File: src/rtl/l2_arbiter_if.sv
// Bundle of the L1-side and L2-side signals around the L2 arbiter.
// Handshake: a client holds its read/write request until it sees a one-cycle resp pulse.
// The L2 strobe is held until l2_resp. Data on the rdata lines is valid with resp/l2_resp.
interface l2_arbiter_if #(
    parameter int ADDR_WIDTH = 16,
    parameter int LINE_WIDTH = 128
);
    logic [ADDR_WIDTH-1:0] icache_address;
    logic                  icache_read;
    logic [LINE_WIDTH-1:0] icache_rdata;
    logic                  icache_resp;

    logic [ADDR_WIDTH-1:0] dcache_address;
    logic [LINE_WIDTH-1:0] dcache_wdata;
    logic                  dcache_read;
    logic                  dcache_write;
    logic [LINE_WIDTH-1:0] dcache_rdata;
    logic                  dcache_resp;

    logic [ADDR_WIDTH-1:0] l2_address;
    logic [LINE_WIDTH-1:0] l2_wdata;
    logic                  l2_read;
    logic                  l2_write;
    logic [LINE_WIDTH-1:0] l2_rdata;
    logic                  l2_resp;

    modport slave (
        input  icache_address, icache_read,
        input  dcache_address, dcache_wdata, dcache_read, dcache_write,
        input  l2_rdata, l2_resp,
        output icache_rdata, icache_resp, dcache_rdata, dcache_resp,
        output l2_address, l2_wdata, l2_read, l2_write
    );

    modport master (
        output icache_address, icache_read,
        output dcache_address, dcache_wdata, dcache_read, dcache_write,
        output l2_rdata, l2_resp,
        input  icache_rdata, icache_resp, dcache_rdata, dcache_resp,
        input  l2_address, l2_wdata, l2_read, l2_write
    );
endinterface

File: src/rtl/l2_arbiter.sv
// Two-client (I-cache / D-cache) arbiter in front of the L2 cache; one transaction at a time,
// request captured at grant, all outputs registered.
module l2_arbiter #(
    parameter int ADDR_WIDTH     = 16,
    parameter int LINE_WIDTH     = 128,
    parameter int FIXED_PRIORITY = 0
) (
    input  logic       clk,
    input  logic       reset,
    l2_arbiter_if.slave bus,
    output logic [1:0] state_dbg
);
    typedef enum logic [1:0] {IDLE = 2'd0, SERVE_I = 2'd1, SERVE_D = 2'd2, RESP = 2'd3} state_t;

    state_t state, state_next;
    logic   last_grant_d, last_grant_d_next;
    logic   i_req, d_req, grant_i, grant_d;

    logic [ADDR_WIDTH-1:0] l2_address_next;
    logic [LINE_WIDTH-1:0] l2_wdata_next, icache_rdata_next, dcache_rdata_next;
    logic                  l2_read_next, l2_write_next, icache_resp_next, dcache_resp_next;

    assign state_dbg = state;

    // On conflict D wins unless round-robin says I is owed the slot.
    always_comb begin
        i_req   = bus.icache_read;
        d_req   = bus.dcache_read | bus.dcache_write;
        grant_d = d_req && (!i_req || (FIXED_PRIORITY != 0) || !last_grant_d);
        grant_i = i_req && !grant_d;
    end

    always_ff @(posedge clk or posedge reset) begin
        if (reset) begin
            state        <= IDLE;
            last_grant_d <= 1'b0;
        end else begin
            state        <= state_next;
            last_grant_d <= last_grant_d_next;
        end
    end

    always_comb begin
        state_next = state;
        case (state)
            IDLE: begin
                if (grant_d)      state_next = SERVE_D;
                else if (grant_i) state_next = SERVE_I;
            end
            SERVE_I, SERVE_D: if (bus.l2_resp) state_next = RESP;
            RESP:             state_next = IDLE;
            default:          state_next = IDLE;
        endcase
    end

    always_comb begin
        l2_address_next   = bus.l2_address;
        l2_wdata_next     = bus.l2_wdata;
        l2_read_next      = bus.l2_read;
        l2_write_next     = bus.l2_write;
        icache_rdata_next = bus.icache_rdata;
        dcache_rdata_next = bus.dcache_rdata;
        icache_resp_next  = 1'b0;
        dcache_resp_next  = 1'b0;
        last_grant_d_next = last_grant_d;
        case (state)
            IDLE: begin
                if (grant_d) begin
                    // A simultaneous read+write is treated as a write.
                    l2_address_next   = {bus.dcache_address[ADDR_WIDTH-1:4], 4'h0};
                    l2_write_next     = bus.dcache_write;
                    l2_read_next      = !bus.dcache_write;
                    if (bus.dcache_write) l2_wdata_next = bus.dcache_wdata;
                    last_grant_d_next = 1'b1;
                end else if (grant_i) begin
                    l2_address_next   = {bus.icache_address[ADDR_WIDTH-1:4], 4'h0};
                    l2_read_next      = 1'b1;
                    l2_write_next     = 1'b0;
                    last_grant_d_next = 1'b0;
                end
            end
            SERVE_I: begin
                if (bus.l2_resp) begin
                    l2_read_next      = 1'b0;
                    l2_write_next     = 1'b0;
                    icache_rdata_next = bus.l2_rdata;
                    icache_resp_next  = 1'b1;
                end
            end
            SERVE_D: begin
                if (bus.l2_resp) begin
                    l2_read_next      = 1'b0;
                    l2_write_next     = 1'b0;
                    dcache_rdata_next = bus.l2_rdata;
                    dcache_resp_next  = 1'b1;
                end
            end
            default: ;
        endcase
    end

    always_ff @(posedge clk or posedge reset) begin
        if (reset) begin
            bus.l2_address   <= '0;
            bus.l2_wdata     <= '0;
            bus.l2_read      <= 1'b0;
            bus.l2_write     <= 1'b0;
            bus.icache_rdata <= '0;
            bus.dcache_rdata <= '0;
            bus.icache_resp  <= 1'b0;
            bus.dcache_resp  <= 1'b0;
        end else begin
            bus.l2_address   <= l2_address_next;
            bus.l2_wdata     <= l2_wdata_next;
            bus.l2_read      <= l2_read_next;
            bus.l2_write     <= l2_write_next;
            bus.icache_rdata <= icache_rdata_next;
            bus.dcache_rdata <= dcache_rdata_next;
            bus.icache_resp  <= icache_resp_next;
            bus.dcache_resp  <= dcache_resp_next;
        end
    end
endmodule

File: src/flat_wrapper.sv
// flat-port wrapper written by rule: the top's interface ports become plain ports
module l2_arbiter_flat 
#(
    parameter int ADDR_WIDTH     = 16,
    parameter int LINE_WIDTH     = 128,
    parameter int FIXED_PRIORITY = 0
)
  (clk, reset, state_dbg, bus_icache_address, bus_icache_read, bus_dcache_address, bus_dcache_wdata, bus_dcache_read, bus_dcache_write, bus_l2_rdata, bus_l2_resp, bus_icache_rdata, bus_icache_resp, bus_dcache_rdata, bus_dcache_resp, bus_l2_address, bus_l2_wdata, bus_l2_read, bus_l2_write);
  l2_arbiter_if #(.ADDR_WIDTH(ADDR_WIDTH), .LINE_WIDTH(LINE_WIDTH)) bus_i ();
  input  logic clk;
  input  logic reset;
  output logic [1:0] state_dbg;
  input wire logic [$bits(bus_i.icache_address)-1:0] bus_icache_address;
  input wire logic [$bits(bus_i.icache_read)-1:0] bus_icache_read;
  input wire logic [$bits(bus_i.dcache_address)-1:0] bus_dcache_address;
  input wire logic [$bits(bus_i.dcache_wdata)-1:0] bus_dcache_wdata;
  input wire logic [$bits(bus_i.dcache_read)-1:0] bus_dcache_read;
  input wire logic [$bits(bus_i.dcache_write)-1:0] bus_dcache_write;
  input wire logic [$bits(bus_i.l2_rdata)-1:0] bus_l2_rdata;
  input wire logic [$bits(bus_i.l2_resp)-1:0] bus_l2_resp;
  output wire logic [$bits(bus_i.icache_rdata)-1:0] bus_icache_rdata;
  output wire logic [$bits(bus_i.icache_resp)-1:0] bus_icache_resp;
  output wire logic [$bits(bus_i.dcache_rdata)-1:0] bus_dcache_rdata;
  output wire logic [$bits(bus_i.dcache_resp)-1:0] bus_dcache_resp;
  output wire logic [$bits(bus_i.l2_address)-1:0] bus_l2_address;
  output wire logic [$bits(bus_i.l2_wdata)-1:0] bus_l2_wdata;
  output wire logic [$bits(bus_i.l2_read)-1:0] bus_l2_read;
  output wire logic [$bits(bus_i.l2_write)-1:0] bus_l2_write;
  assign bus_i.icache_address = bus_icache_address;
  assign bus_i.icache_read = bus_icache_read;
  assign bus_i.dcache_address = bus_dcache_address;
  assign bus_i.dcache_wdata = bus_dcache_wdata;
  assign bus_i.dcache_read = bus_dcache_read;
  assign bus_i.dcache_write = bus_dcache_write;
  assign bus_i.l2_rdata = bus_l2_rdata;
  assign bus_i.l2_resp = bus_l2_resp;
  assign bus_icache_rdata = bus_i.icache_rdata;
  assign bus_icache_resp = bus_i.icache_resp;
  assign bus_dcache_rdata = bus_i.dcache_rdata;
  assign bus_dcache_resp = bus_i.dcache_resp;
  assign bus_l2_address = bus_i.l2_address;
  assign bus_l2_wdata = bus_i.l2_wdata;
  assign bus_l2_read = bus_i.l2_read;
  assign bus_l2_write = bus_i.l2_write;
  l2_arbiter #(.ADDR_WIDTH(ADDR_WIDTH), .LINE_WIDTH(LINE_WIDTH), .FIXED_PRIORITY(FIXED_PRIORITY)) u_core (.clk(clk), .reset(reset), .bus(bus_i), .state_dbg(state_dbg));
endmodule
File: config.mk
export PLATFORM = asap7
export DESIGN_NAME = l2_arbiter_flat
export DESIGN_NICKNAME = d
export VERILOG_FILES = /design/src/rtl/l2_arbiter_if.sv /design/src/rtl/l2_arbiter.sv /design/src/flat_wrapper.sv
export SDC_FILE = /design/constraint.sdc
export NUM_CORES = 1
export LEC_CHECK = 0
export ABC_AREA = 1
export BUFFER_PORTS_ARGS = -buffer_cell BUFx2_ASAP7_75t_R
export CORE_MARGIN = 2.5
export CORE_UTILIZATION = 35
export CORNER = TC
export CTS_BUF_LIST = BUFx16f_ASAP7_75t_R
export DETAILED_ROUTE_END_ITERATION = 8
export GPL_TIMING_DRIVEN = 0
export PLACE_DENSITY_LB_ADDON = 0.1
export SLEW_MARGIN = 20
export SYNTH_ARGS = -nofsm -noshare
export SYNTH_HDL_FRONTEND = slang
export SYNTH_SLANG_ARGS = --single-unit
File: constraint.sdc
# times in ps, capacitances in fF
create_clock -name clk -period 1485 [get_ports clk]
set_clock_uncertainty 15 [all_clocks]
set_input_delay 297 -clock clk [delete_from_list [all_inputs] [get_ports clk]]
set_output_delay 297 -clock clk [all_outputs]
set_load 1 [all_outputs]
==> key figures, run 1 <==
Critical path
  • Worst Path Max Fanout: 6
  • Worst Path Arrival: 227 ps
  • CP Class: flop to output pin
  • Crit start category: flop
  • Crit end category: output pin
  • Worst EP required: 1173 ps

Timing
  • Post-route clock period utilization: 36.3%
  • Number of hold violations in the final report: 0
  • RSZ-0062 raised after global routing: false
  • Worst Tran Pin Value: 91.2 ps
  • FMAX: 1.86 GHz
  • Slew Limit Fails: 0
  • Final count of negative-setup-slack endpoints: 0
  • Min Tclk post-route: 539 ps
  • Slew headroom: 71.5%

Die
  • Core Rows: 103
  • Die area: 0.00110 mm^2
  • Initial Util: 35.6%
  • Core area: 782 um^2
  • IO Pins: 700
  • Die span in x: 33.2 um
  • Die H: 33.2 um

Flow run
  • Max_cap viols: 0

Global route
  • Largest net degree at the start of global routing: 45
  • Vias in the first global route: 19,100
  • Gr usage total: 9.71%
  • Overflow after GRT: 0
  • First-pass GRT wire length: 13,000 um

Route
  • DRT Pass-1 Iters: 4
  • Detailed-route wire length per cell: 2.80 um
  • M2 Wirelength: 3090 um
  • Antenna Nets Post-Route: 0
  • Via count: 21,000
  • DRC: 0
  • DR WL M4: 1540 um
  • Vias per cell: 6.33
  • First DRT Iteration DRCs: 346
  • M3 routed WL: 3750 um
  • Drt total wl: 9280 um

Power and ir drop
  • Pwr Total: 1.67 mW
  • Pleak: 236 nW
  • Pwr dens: 4560 mW/mm^2
  • IR Drop Worst-Case VDD: 1.84 mV

Clocking
  • CTS Hold Bufs: 0
  • CTS H-tree lvls: 1
  • TritonCTS clock tree: done
  • Post_cts resized: 0
  • Clock Root Buffer: BUFx16f
  • CTS max path bufs: 3
  • Skew-Pair Late Insertion Delay: 77 ps
  • Postcts setup bufs: 0
  • Clk slew on worst S/H paths: 15 ps
  • CTS Sinks: 403
  • Cts bufs inserted: 24

Finish
  • Most common cell after layout, fill and taps aside: BUFx2
  • Layout area overhead: 31.9%
  • Layout fillers: 4,328
  • Cell area after layout: 367 um^2
  • Layout cell share with drive strength beyond 1: 32.6%
  • Final net count: 3,332
  • Commonest cells after routing, fill and taps aside: 755 x BUFx2, 408 x INVx1, 403 x DFFASRHQNx1, 403 x TIEHIx1, 276 x NAND2x1
  • Diodes inserted: 0

Placement
  • Dpl cell area: 358 um^2
  • DP HPWL: 7500 um
  • PortBufs: 687
  • Final GP Congestion: 0.564

Yosys
  • Avg Cell Area, Syn: 0.146 um^2
  • Flops & latches, synth: 403
  • Synth Instances: 1,910
  • Sequential fraction of the synthesis area: 54.9%
  • Mapped cell area: 278 um^2
  • Number of distinct library cells after synthesis: 21
  • Yosys warnings: 1

Min path
  • Min-delay worst type: flop to flop

Status
  • Outcome: complete, no violations
==> logic make-up (layout without fill, tap and decap cells) <==
| logic type | Yosys count | after routing | share of synthesized area (%) |
|---|---|---|---|
| AOI/OAI and AO/OA | 288 | 288 | 10.0 |
| xor gates and xnor gates | 1 | 1 | 0.0576 |
| buffers and inverters | 531 | 1272 | 10.0 |
| DFF | 403 | 403 | 54.9 |
| other | 2 | 407 | 0.0314 |
| and+or+nand+nor | 685 | 685 | 24.9 |
==> metal layers <==
layer / track usage [%] / vias up / share of wire, %
M7: 0 / - / 0
M6: 0 / 0 / 0
M5: 5.39 / 4 / 9.7
M4: 7.52 / 433 / 17
M3: 16.7 / 1442 / 40
M2: 19.0 / 11500 / 33
M1: - / 7610 / -
==> per-stage QoR <==
step / std cells / setup TNS (ps) / utilization [%] / hold WS [ps] / worst slack, ps
floorplan: 2315 / 0 / - / 40.1 / 50.9
global placement: 3260 / -128031 / 45.2 / 42.2 / -351
detailed placement: 3270 / 0 / 45.7 / 42.6 / 927
CTS: 3314 / 0 / 46.9 / 42.1 / 938
global route: 3314 / 0 / 46.9 / 43.4 / 933
finish: 3314 / 0 / 46.9 / 41.7 / 946
==> flip-flops by register name (all words and copies together), names as in the netlist <==
| name | cells |
|---|---|
| u_core.bus.l2_address | 12 |
| u_core.bus.l2_wdata | 128 |
| u_core.last_grant_d | 1 |
| u_core.bus.l2_write | 1 |
| u_core.bus.dcache_rdata | 128 |
| u_core.bus.dcache_resp | 1 |
| u_core.bus.icache_resp | 1 |
| u_core.bus.l2_read | 1 |
| u_core.bus.icache_rdata | 128 |
| u_core.state_dbg | 2 |
==> critical path, cell delays in order (launching register included) <==
cell	delay (ps)
DFFASRHQNx1	86
INVx1	32
BUFx2	30
==> power breakdown <==
part	total, mW	switching [mW]	internal (mW)
logic	0.817	0.448	0.369
registers	0.615	0.0681	0.546
clock network	0.242	0.122	0.121
==> synth_stat cells, drive strengths merged <==
master	instances	area, um^2
OR3	131	11.5
XOR2	1	0.160
NAND2	277	24.3
BUF	120	9.94
OA21	128	13.1
AOI21	3	0.350
TIELO	1	0.0437
DFFASRHQN	403	153
OAI21	28	3.27
NOR2	148	13.0
AO21	129	11.3
TIEHI	1	0.0437
NAND3	129	20.7
INV	411	18.0
==> cell type report <==
cell class | instances | area (um^2) | area share [%]
Sequential cell | 403 | 153 | 41.6
Multi-Input combinational cell | 974 | 97.6 | 26.6
Timing Repair Buffer | 697 | 54.1 | 14.7
Inverter | 411 | 18.1 | 4.92
Tie cell | 407 | 17.8 | 4.85
Buffer | 120 | 9.94 | 2.71
Clock buffer | 25 | 8.02 | 2.18
Tap cell | 258 | 7.52 | 2.05
Clock inverter | 19 | 1.37 | 0.373
==> worst paths after layout <==
check | cells past startpoint | to | start | slack [ps]
worst max-delay path | 2 | state_dbg[0] | u_core.state_dbg[0] | 946
worst min-delay path | 1 | u_core.bus.l2_write | u_core.bus.l2_write | 42
worst max register to register | 6 | u_core.bus.l2_wdata[55] | u_core.state_dbg[1] | 1170
worst min register to register | 1 | u_core.bus.l2_write | u_core.bus.l2_write | 42
max in group asynchronous | 7 | u_core.bus.icache_rdata[73] | reset | 995
min in group asynchronous | 2 | u_core.bus.l2_wdata[98] | reset | 215
No activity file was read; power rests on OpenSTA's default activity.
==> inputs of run 2 (changes only) <==
Settings changed: ABC_AREA 1 to 0.
Clock period 1485 ps to 459 ps, I/O delays scaled along.
==> run 2 against run 1 <==
Compared with the run above:
- setup slack got worse by 800 ps
- design area fell by 5.2%
- synthesized cell count down 8.7%
- critical endpoint unchanged
- power grew to 3.2 times the previous value
- clock power increased to 3.2 times the previous value
- combinational power grew to 3.0 times the previous value
- largest power group unchanged
- wire length is 6.5% lower
- sequential power rose to 3.4 times the previous value
- flip-flop and latch count unchanged
- register-to-register slack got worse by 1000 ps
==> key figures, run 2 <==
Status
  • Outcome: complete, no violations

Die
  • Initial Util: 35.5% (-0.13 points)
  • Die area: 0.00104 mm^2 (-5.3%)
  • Die H: 32.3 um (-2.7%)
  • IO Pins: 700 (unchanged)
  • Core Rows: 100 (-2.9%)
  • Die span in x: 32.3 um (-2.7%)
  • Core area: 736 um^2 (-5.9%)

Timing
  • RSZ-0062 raised after global routing: false
  • Slew Limit Fails: 0 (unchanged)
  • Final WS setup: 146 ps (-800 ps)
  • Final count of negative-setup-slack endpoints: 0 (unchanged)
  • Number of hold violations in the final report: 0 (unchanged)
  • Post-route clock period utilization: 68.1%
  • Slew headroom: 13.0% (-59 points)
  • Min Tclk post-route: 313 ps
  • Worst Tran Pin Value: 279 ps (+187 ps)
  • FMAX: 3.20 GHz

Critical path
  • CP Class: flop to output pin
  • Crit-path leading delay family: flip-flops
  • Worst Path Arrival: 206 ps (-21 ps)
  • Crit-path cells: INVx3 > BUFx2
  • Worst EP required: 352 ps (-821 ps)
  • Worst path slowest cell: DFFASRHQNx1
  • Worst Path Max Fanout: 6 (unchanged)
  • Worst path max stage delay: 84 ps (-2 ps)
  • Crit end category: output pin
  • CP bufs+invs: 2 (unchanged)
  • Crit start category: flop

Route
  • DRT Pass-1 Iters: 4 (unchanged)
  • DR WL M4: 1270 um (-17%)
  • DRC: 0 (unchanged)
  • First DRT Iteration DRCs: 319 (-7.8%)
  • Via count: 19,200 (-8.2%)
  • Drt total wl: 8680 um (-6.5%)
  • Antenna Nets Post-Route: 0 (unchanged)
  • M3 routed WL: 3570 um (-4.9%)
  • M2 Wirelength: 2820 um (-8.7%)
  • Vias per cell: 6.14 (-3.0%)
  • Detailed-route wire length per cell: 2.77 um (-1.1%)

Finish
  • Layout cell share with drive strength beyond 1: 52.2% (+20 points)
  • Layout fillers: 4,062 (-6.1%)
  • Most common cell after layout, fill and taps aside: BUFx2
  • Commonest cells after routing, fill and taps aside: 719 x BUFx2, 406 x INVx1, 403 x DFFASRHQNx1, 403 x TIEHIx1, 397 x OA21x2
  • Largest registers: u_core.bus.dcache_rdata: 128 flops, u_core.bus.icache_rdata: 128 flops, u_core.bus.l2_wdata: 128 flops
  • Diodes inserted: 0 (unchanged)
  • Non-Filler Instances: 3,135 (-5.4%)
  • Final net count: 3,161 (-5.1%)
  • Layout area overhead: 33.4%

Yosys
  • Sequential fraction of the synthesis area: 58.5% (+3.6 points)
  • Number of distinct library cells after synthesis: 24 (+14%)
  • Top cells by instance count after synthesis: 405 x INVx1, 403 x DFFASRHQNx1, 397 x OA21x2
  • Top-count cell post-synth: INVx1
  • Synth area leader: DFFASRHQNx1
  • Avg Cell Area, Syn: 0.150 um^2 (+2.8%)
  • Synth Instances: 1,743 (-8.7%)
  • Yosys warnings: 1 (unchanged)
  • Async SR Flop Fraction: 100% (unchanged)
  • Mapped cell area: 261 um^2 (-6.2%)
  • Synth top area cells: DFFASRHQNx1 59%, OA21x2 16%, OR2x2 8.6%
  • Ys flop type: DFFASRHQNx1
  • Flops & latches, synth: 403 (unchanged)
  • Top-area cell type share of the netlist area: 58.5% (+3.6 points)

Placement
  • DP HPWL: 7010 um (-6.5%)
  • PortBufs: 687 (unchanged)
  • Dpl cells: 3,089 (-5.5%)
  • Pre-CTS setup slack: 144 ps (-783 ps)
  • Final GP Congestion: 0.562 (-0.41%)

Clocking
  • CTS Hold Bufs: 0 (unchanged)
  • CTS max path bufs: 3 (unchanged)
  • Post_cts resized: 0 (unchanged)
  • Cts bufs inserted: 25 (+4.2%)
  • TritonCTS clock tree: done
  • Clk slew on worst S/H paths: 19 ps (+4 ps)
  • Clock Root Buffer: BUFx16f
  • Skew-Pair Late Insertion Delay: 80 ps (+2 ps)
  • CTS H-tree lvls: 1 (unchanged)
  • Postcts setup bufs: 0 (unchanged)
  • CTS Sinks: 403 (unchanged)

Global route
  • First-pass GRT wire length: 12,100 um (-7.5%)
  • Gr usage total: 9.56% (-0.15 points)
  • Largest net degree at the start of global routing: 112 (+150%)
  • Vias in the first global route: 17,900 (-6.6%)
  • Overflow after GRT: 0 (unchanged)

Min path
  • Min-delay worst type: primary input to asynchronous set/reset pin

Power and ir drop
  • Pwr dens: 15,300 mW/mm^2 (+240%)
  • IR Drop Worst-Case VDD: 6.94 mV (+280%)
  • Pleak: 261 nW (+10%)

Flow run
  • Max_cap viols: 0 (unchanged)
run 2: cell count changes after synthesis, sizes merged, moves of 128 or more:
cell	delta
OA21	+269
OR3	-128
NOR2	-147
NAND3	-129
OR2	+257
NAND2	-135
run 2: cell type report:
| cell class | instances | area, um^2 | area share, % |
|---|---|---|---|
| timing repair buffer | 692 | 52.3 | 15.0 |
| clock buffer | 25 | 8.02 | 2.30 |
| buffer | 94 | 10.6 | 3.05 |
| sequential | 403 | 153 | 43.9 |
| tap | 251 | 7.32 | 2.10 |
| inverter | 409 | 18.2 | 5.22 |
| clock inverter | 19 | 1.57 | 0.452 |
| multi-input combinational | 835 | 79.6 | 22.9 |
| tie | 407 | 17.8 | 5.11 |
run 2: kinds of logic after synthesis:
group | after synthesis | share of synthesized area (%)
buffers and inverters | 503 | 11.0
flip-flops | 403 | 58.5
AO/OA/AOI/OAI | 429 | 16.9
XOR/XNOR | 1 | 0.0614
other | 2 | 0.0335
AND/OR/NAND/NOR | 405 | 13.6
run 2: power by group:
group / leakage (nW) / internal, mW / switching, mW
registers: 76.0 / 1.84 / 0.228
clock network: 14.2 / 0.390 / 0.389
logic: 171 / 1.34 / 1.14
total: 261 / 3.57 / 1.76
run 2: metal layers:
layer	track usage, %	vias up	part of all wire, %
M1	-	7028	-
M2	18.0	10500	32
M3	16.9	1204	41
M4	6.92	472	15
M5	6.02	0	12
M6	0	0	0
M7	0	-	0
run 2: worst register-to-register path: cells and delay by family, from the launching register on:
family / cells / stage delay [ps]
simple gates: 1 / 27
compound gates: 2 / 70
buf+inv: 2 / 91
flops: 1 / 83
run 2: metrics by stage:
step	TNS, ps	hold WS (ps)	power (mW)	instance area (um^2)	utilization [%]
after global routing	0	12.7	5.55	348	47.3
after floorplan	0	53.6	3.67	279	-
after global placement	-14810	55.2	4.61	336	45.7
final	0	10.1	5.33	348	47.3
after detailed placement	0	55.3	4.61	338	45.9
after CTS	0	8.93	5.39	347	47.2
run 2: final timing paths:
kind	end	slack [ps]	start	depth (start not counted)
worst max register to register	u_core.bus.l2_wdata[10]	149	u_core.state_dbg[1]	5
max in group asynchronous	u_core.bus.dcache_rdata[14]	186	reset	4
min in group clk	u_core.bus.l2_wdata[78]	16	bus_dcache_wdata[78]	2
worst max-delay path	state_dbg[0]	146	u_core.state_dbg[0]	2
worst min-delay path	u_core.bus.l2_wdata[9]	10	reset	2
worst min register to register	u_core.bus.l2_wdata[91]	55	u_core.bus.l2_wdata[91]	2
